File: config.mk
export PLATFORM = ihp-sg13g2
export DESIGN_NAME = spi_sevenseg_scan_ctrl
export DESIGN_NICKNAME = d
export VERILOG_FILES = /design/src/rtl/spi_sevenseg_scan_ctrl.sv
export SDC_FILE = /design/constraint.sdc
export NUM_CORES = 1
export LEC_CHECK = 0
export BUFFER_PORTS_ARGS = -buffer_cell sg13g2_buf_2
export CAP_MARGIN = 20
export CORE_MARGIN = 17
export CORE_UTILIZATION = 59
export DETAILED_ROUTE_END_ITERATION = 6
export PLACE_DENSITY = 0.87
export SYNTH_ARGS = -nofsm -noshare
export SYNTH_HDL_FRONTEND = slang
export SYNTH_SLANG_ARGS = --single-unit
File: constraint.sdc
create_clock -name sclk -period 1.8 [get_ports sclk]
set_clock_uncertainty 0.2 [all_clocks]
set_input_delay 0.18 -clock sclk [delete_from_list [all_inputs] [get_ports sclk]]
set_output_delay 0.18 -clock sclk [all_outputs]
set_load 0.05 [all_outputs]
File: src/rtl/spi_sevenseg_scan_ctrl.sv
// SPI-loaded four-digit seven-segment driver: a byte-wide receiver updates
// per-digit data and an enable mask while a free-running scanner multiplexes the digits.
module spi_sevenseg_scan_ctrl #(
   parameter int SCAN_DIV  = 256,
   parameter int BLANK_CYC = 4
) (
   input  logic       sclk,
   input  logic       rst_n,
   input  logic       ss,
   input  logic       mosi,
   output logic [7:0] seg,
   output logic [3:0] dig_en,
   output logic       frame_done
);

   localparam int CNT_W = $clog2(SCAN_DIV);

   typedef enum logic [1:0] {
      CMD_WR    = 2'b00,
      CMD_WR_DP = 2'b01,
      CMD_CLR   = 2'b10,
      CMD_MASK  = 2'b11
   } cmd_e;

   logic [2:0]       bit_cnt;
   logic [7:0]       shift_q;
   logic [7:0]       frame_q;
   logic             frame_pend;
   logic [3:0]       nib_q [4];
   logic [3:0]       dp_q;
   logic [3:0]       valid_q;
   logic [3:0]       mask_q;
   logic [CNT_W-1:0] scan_cnt;
   logic [1:0]       slot;
   logic [7:0]       seg_d;
   logic [3:0]       dig_d;
   cmd_e             cmd;
   logic [1:0]       addr;

   function automatic logic [6:0] font(input logic [3:0] n);
      logic [6:0] f;
      case (n)
         4'h0: f = 7'h3F;  4'h1: f = 7'h06;  4'h2: f = 7'h5B;  4'h3: f = 7'h4F;
         4'h4: f = 7'h66;  4'h5: f = 7'h6D;  4'h6: f = 7'h7D;  4'h7: f = 7'h07;
         4'h8: f = 7'h7F;  4'h9: f = 7'h6F;  4'hA: f = 7'h77;  4'hB: f = 7'h7C;
         4'hC: f = 7'h39;  4'hD: f = 7'h5E;  4'hE: f = 7'h79;  default: f = 7'h71;
      endcase
      return f;
   endfunction

   // The completed byte is latched on the 8th-bit edge and applied one edge later.
   // NOTE: sequential state uses <= so every flop samples pre-edge values regardless of block order.
   always_ff @(posedge sclk) begin
      if (!rst_n) begin
         bit_cnt    <= '0;
         shift_q    <= '0;
         frame_q    <= '0;
         frame_pend <= 1'b0;
      end else begin
         frame_pend <= 1'b0;
         if (ss) begin
            bit_cnt <= '0;
         end else begin
            shift_q <= {shift_q[6:0], mosi};
            bit_cnt <= bit_cnt + 3'd1;
            if (bit_cnt == 3'd7) begin
               frame_q    <= {shift_q[6:0], mosi};
               frame_pend <= 1'b1;
            end
         end
      end
   end

   assign cmd  = cmd_e'(frame_q[7:6]);
   assign addr = frame_q[5:4];

   // NOTE: the nibble array is four small flop words, so it is cleared on reset like any other register.
   always_ff @(posedge sclk) begin
      if (!rst_n) begin
         for (int i = 0; i < 4; i++) nib_q[i] <= '0;
         dp_q       <= '0;
         valid_q    <= '0;
         mask_q     <= 4'b1111;
         frame_done <= 1'b0;
      end else begin
         frame_done <= frame_pend;
         if (frame_pend) begin
            case (cmd)
               CMD_WR, CMD_WR_DP: begin
                  nib_q[addr]   <= frame_q[3:0];
                  dp_q[addr]    <= (cmd == CMD_WR_DP);
                  valid_q[addr] <= 1'b1;
               end
               CMD_CLR: begin
                  dp_q    <= '0;
                  valid_q <= '0;
               end
               default: mask_q <= frame_q[3:0];
            endcase
         end
      end
   end

   always_ff @(posedge sclk) begin
      if (!rst_n) begin
         scan_cnt <= '0;
         slot     <= '0;
      end else if (scan_cnt == CNT_W'(SCAN_DIV - 1)) begin
         scan_cnt <= '0;
         slot     <= slot + 2'd1;
      end else begin
         scan_cnt <= scan_cnt + 1'b1;
      end
   end

   // NOTE: both outputs get a default before any branch so this block never infers a latch.
   always_comb begin
      seg_d = '0;
      dig_d = '0;
      if (scan_cnt >= CNT_W'(BLANK_CYC) && mask_q[slot]) begin
         dig_d = 4'b0001 << slot;
         if (valid_q[slot]) seg_d = {dp_q[slot], font(nib_q[slot])};
      end
   end

   always_ff @(posedge sclk) begin
      if (!rst_n) begin
         seg    <= '0;
         dig_en <= '0;
      end else begin
         seg    <= seg_d;
         dig_en <= dig_d;
      end
   end

endmodule

==> flow_metrics.py <==
metrics = {
    "sta": {
        "tns_ns": 0,
        "holdWs_ns": 0.07763,
        "relSlewSlack_pct": 80.76,
        "period_needed_ns": 1.578,
        "finalSetupViolCount": 0,
        "rsz0062_at_grt": "no",
        "fanout_violations": 1,
        "tightest_slew_ns": 0.4824,
        "period_share_pct": 87.69,
        "slew_viol_final": 0,
        "hold_viol": 0,
        "fmax_ghz": 0.6335,
    },
    "synth": {
        "synth_top_area_share_pct": 58.87,
        "synth_cell_types": 30,
        "syn_inst": 309,
        "synthTopCellsByArea": "dfrbpq_1 59%, nand2_1 4.8%, mux4_1 4.5%, a21oi_1 3.9%, nand2b_1 3.3%",
        "ys_seq_area_share_pct": 58.87,
        "synth_warnings": 1,
        "yosys.area.top_type": "dfrbpq_1",
        "synth.avg_cell_area_um2": 19.39,
        "synth_seq_cells": 72,
        "synth.cell_area_um2": 5991,
    },
    "setup_path": {
        "path_delay_family": "buffers and inverters",
        "path_max_fanout": 8,
        "worstPathArrival_ns": 1.59,
        "cpMaxStageDelayCell": "dlygate4sd3_1",
        "cp-start-kind": "input port",
        "worstSetupPathType": "input port to register",
        "path_cells": "dlygate4sd3_1 -> buf_2 -> inv_1 -> buf_1 -> buf_1 -> a21oi_1 -> dlygate4sd3_1",
        "cp.buffers_inverters": 6,
        "reg2reg_from": "frame_pend$_SDFF_PP0_",
        "slowest_delay_ns": 0.38,
        "rrSetupSlack_ns": 0.33,
        "r2r_end": "nib_q[0][2]$_SDFFCE_PN0P_",
        "r2r_cells": 5,
        "cp-end-kind": "register",
        "timing.critical_path.from": "rst_n",
        "required_ns": 1.81,
    },
    "cells_and_area": {
        "num-fill-cells": 436,
        "drive_above_1_share_pct": 8.255,
        "instances_no_fill": 424,
        "diodes": 0,
        "nNetsFinal": 422,
        "syn_to_final_growth_pct": 18.75,
        "register_area_um2": 3527,
        "multi_input_area_um2": 2244,
        "stdcell_area_um2": 7114,
    },
    "pwr": {
        "irDropWorstVdd_mv": 5.547,
        "clkPwrFrac_pct": 33.0,
        "pwr-share-seq_pct": 65.2,
        "p_sw_share_pct": 13.96,
        "powerDensity_nw_per_um2": 467.8,
        "p_comb_share_pct": 1.8,
        "total_power_mw": 3.328,
        "leakagePower_nw": 208.7,
        "p_int_mw": 2.864,
        "power_switching_mw": 0.4645,
    },
    "routing": {
        "drt-initial-drc-count": 217,
        "metal2Wirelength_um": 5000,
        "wl_per_cell_um": 20.57,
        "dr.pass1.iters": 4,
        "vias": 2383,
        "via_per_inst": 5.620,
        "totalWireLength_um": 8722,
        "antenna_left": 0,
        "route.metal3.wl_um": 3501,
        "wl_metal4_um": 215,
        "remaining_drc_errors": 0,
    },
    "placed_design": {
        "routabilityCongestion": 0.4496,
        "place_inst": 395,
        "dpl_cell_area_um2": 6613,
        "hpwl_um": 6377,
        "place.port_buffers": 16,
    },
    "die": {
        "dieHeight_um": 134.8,
        "die_area_um2": 18160,
        "io_pins": 17,
        "nWellTaps": 0,
        "coreArea_um2": 9859,
        "rows": 26,
        "die_x_um": 134.8,
        "start_util_pct": 60.77,
    },
    "outcome": {
        "violations": "max-fanout violations",
        "outcome": "complete, but fails checks",
    },
    "worst_hold_path": {
        "hp-class": "register to register",
        "holdPathEnd": "bit_cnt[0]$_SDFF_PP0_",
        "min_path_cells": 1,
        "hold_path_startpoint": "bit_cnt[0]$_SDFF_PP0_",
    },
    "global_routing": {
        "grt_pass1_vias": 2341,
        "antenna_found_initial": 0,
        "grt_first_pass_wirelength_um": 14390,
        "global_route.overflow_total": 0,
        "grt_start_max_net_pins": 17,
        "grt_use_total_pct": 7.244,
    },
    "run": {
        "drv_cap": 0,
    },
    "clock_network": {
        "cts_tree": "built",
        "htree_num_levels": 4,
        "cts.sinks": 72,
        "cts_buffers": 17,
        "path_clk_slew_ns": 0.03,
        "cts_root_buffer": "buf_4",
        "clock_path_buffers": 2,
        "clk_latency_ns": 0.33,
    },
}
## Yosys cell counts
cell type   n
mux4_1      7
nor4_2      1
dfrbpq_1   72
tiehi       1
nand4_1     5
nor2b_1     4
a221oi_1    6
o21ai_1     8
nor2_1     23
and3_1      3
nor4_1      2
or2_1       1
nand2b_1   22
buf_2       4
xor2_1      6
nand2_1    40
nor3_1      3
and4_1      5
xnor2_1     5
buf_8       1
a21o_1      2
inv_1      12
mux2_1     10
nor3_2      1
nand3b_1    2
buf_4       1
buf_1      10
and2_1     14
nand3_1    12
a21oi_1    26
## cell usage in the layout (no fill, tap or decap), types with 10 or more instances in the layout
| cell type | n |
|---|---|
| tiehi | 72 |
| buf_2 | 16 |
| buf_8 | 16 |
| a21oi_1 | 26 |
| nand2_1 | 40 |
| buf_1 | 15 |
| mux2_1 | 10 |
| nand3_1 | 12 |
| dfrbpq_1 | 72 |
| nor2_1 | 23 |
| and2_1 | 14 |
| nand2b_1 | 22 |
| inv_1 | 20 |
## power groups by stage
stage	combinational, mW	sequential, mW	clock [mW]
floorplan	0.0378	2.19	0
global placement	0.0494	2.19	0
detailed placement	0.0504	2.19	0
CTS	0.0560	2.17	1.12
global route	0.0673	2.17	1.20
finish	0.0592	2.17	1.10
## repair_timing
item	CTS	global route
setup buffers	0	0
hold buffers	4	0
gates resized for setup	0	0
endpoints found under the hold margin	19	0
## worst max path at each step
stage,endpoint,slack [ns],cells past startpoint
final,shift_q[0]$_SDFFE_PN0N_,0.22,7
after global routing,shift_q[0]$_SDFFE_PN0N_,0.15,7
after CTS,shift_q[0]$_SDFFE_PN0N_,0.24,7
after detailed placement,seg[4]$_SDFF_PN0_,0.35,5
after global placement,seg[6]$_SDFF_PN0_,0.42,5
after floorplan,seg[0]$_SDFF_PN0_,0.55,6
## final cells by class
type	instances	area share, %
flip-flops and latches	72	49.58
multi-input cells	208	31.55
tie cells	72	7.345
clock buffers	17	5.509
repair buffers	35	4.489
inverters	12	0.9181
clock inverters	8	0.6121
## cells by family after synthesis
group | after synthesis | share of synthesized area [%]
compound gates | 42 | 7.026
mux | 17 | 7.480
xor+xnor | 11 | 2.665
buf+inv | 28 | 3.543
simple gates | 138 | 20.29
flops | 72 | 58.87
other cells | 1 | 0.1211
## stage by stage
step                      setup slack, ns  utilization (%)
after global placement             0.4238            67.08
after global routing               0.1523            72.16
final                              0.2216            72.16
after CTS                          0.2376            72.16
after floorplan                    0.5540                -
after detailed placement           0.3501            67.08
## worst reg2reg max path, delay by kind of cell (launching register included)
kind            cells  stage delay [ns]
flops               1             0.23
simple gates        2             0.50
compound gates      1             0.07
buf+inv             2             0.34
## flip-flops by register name (all words and copies together) (netlist names), named ones only
name and cells:
bit_cnt 3, dig_en 4, dp_q 4, frame_done 1, frame_pend 1, frame_q 8
mask_q 4, nib_q 16, scan_cnt 8, seg 8, shift_q 7, slot 2
valid_q 4
## per-layer routing
metal / vias up / GRT usage (%) / part of all wire [%]
Metal5: - / 0 / 0.046
Metal4: 2 / 0 / 2.5
Metal3: 49 / 10.47 / 40
Metal2: 1064 / 19.58 / 57
Metal1: 1268 / - / -
(Power assumes the default switching activity.)
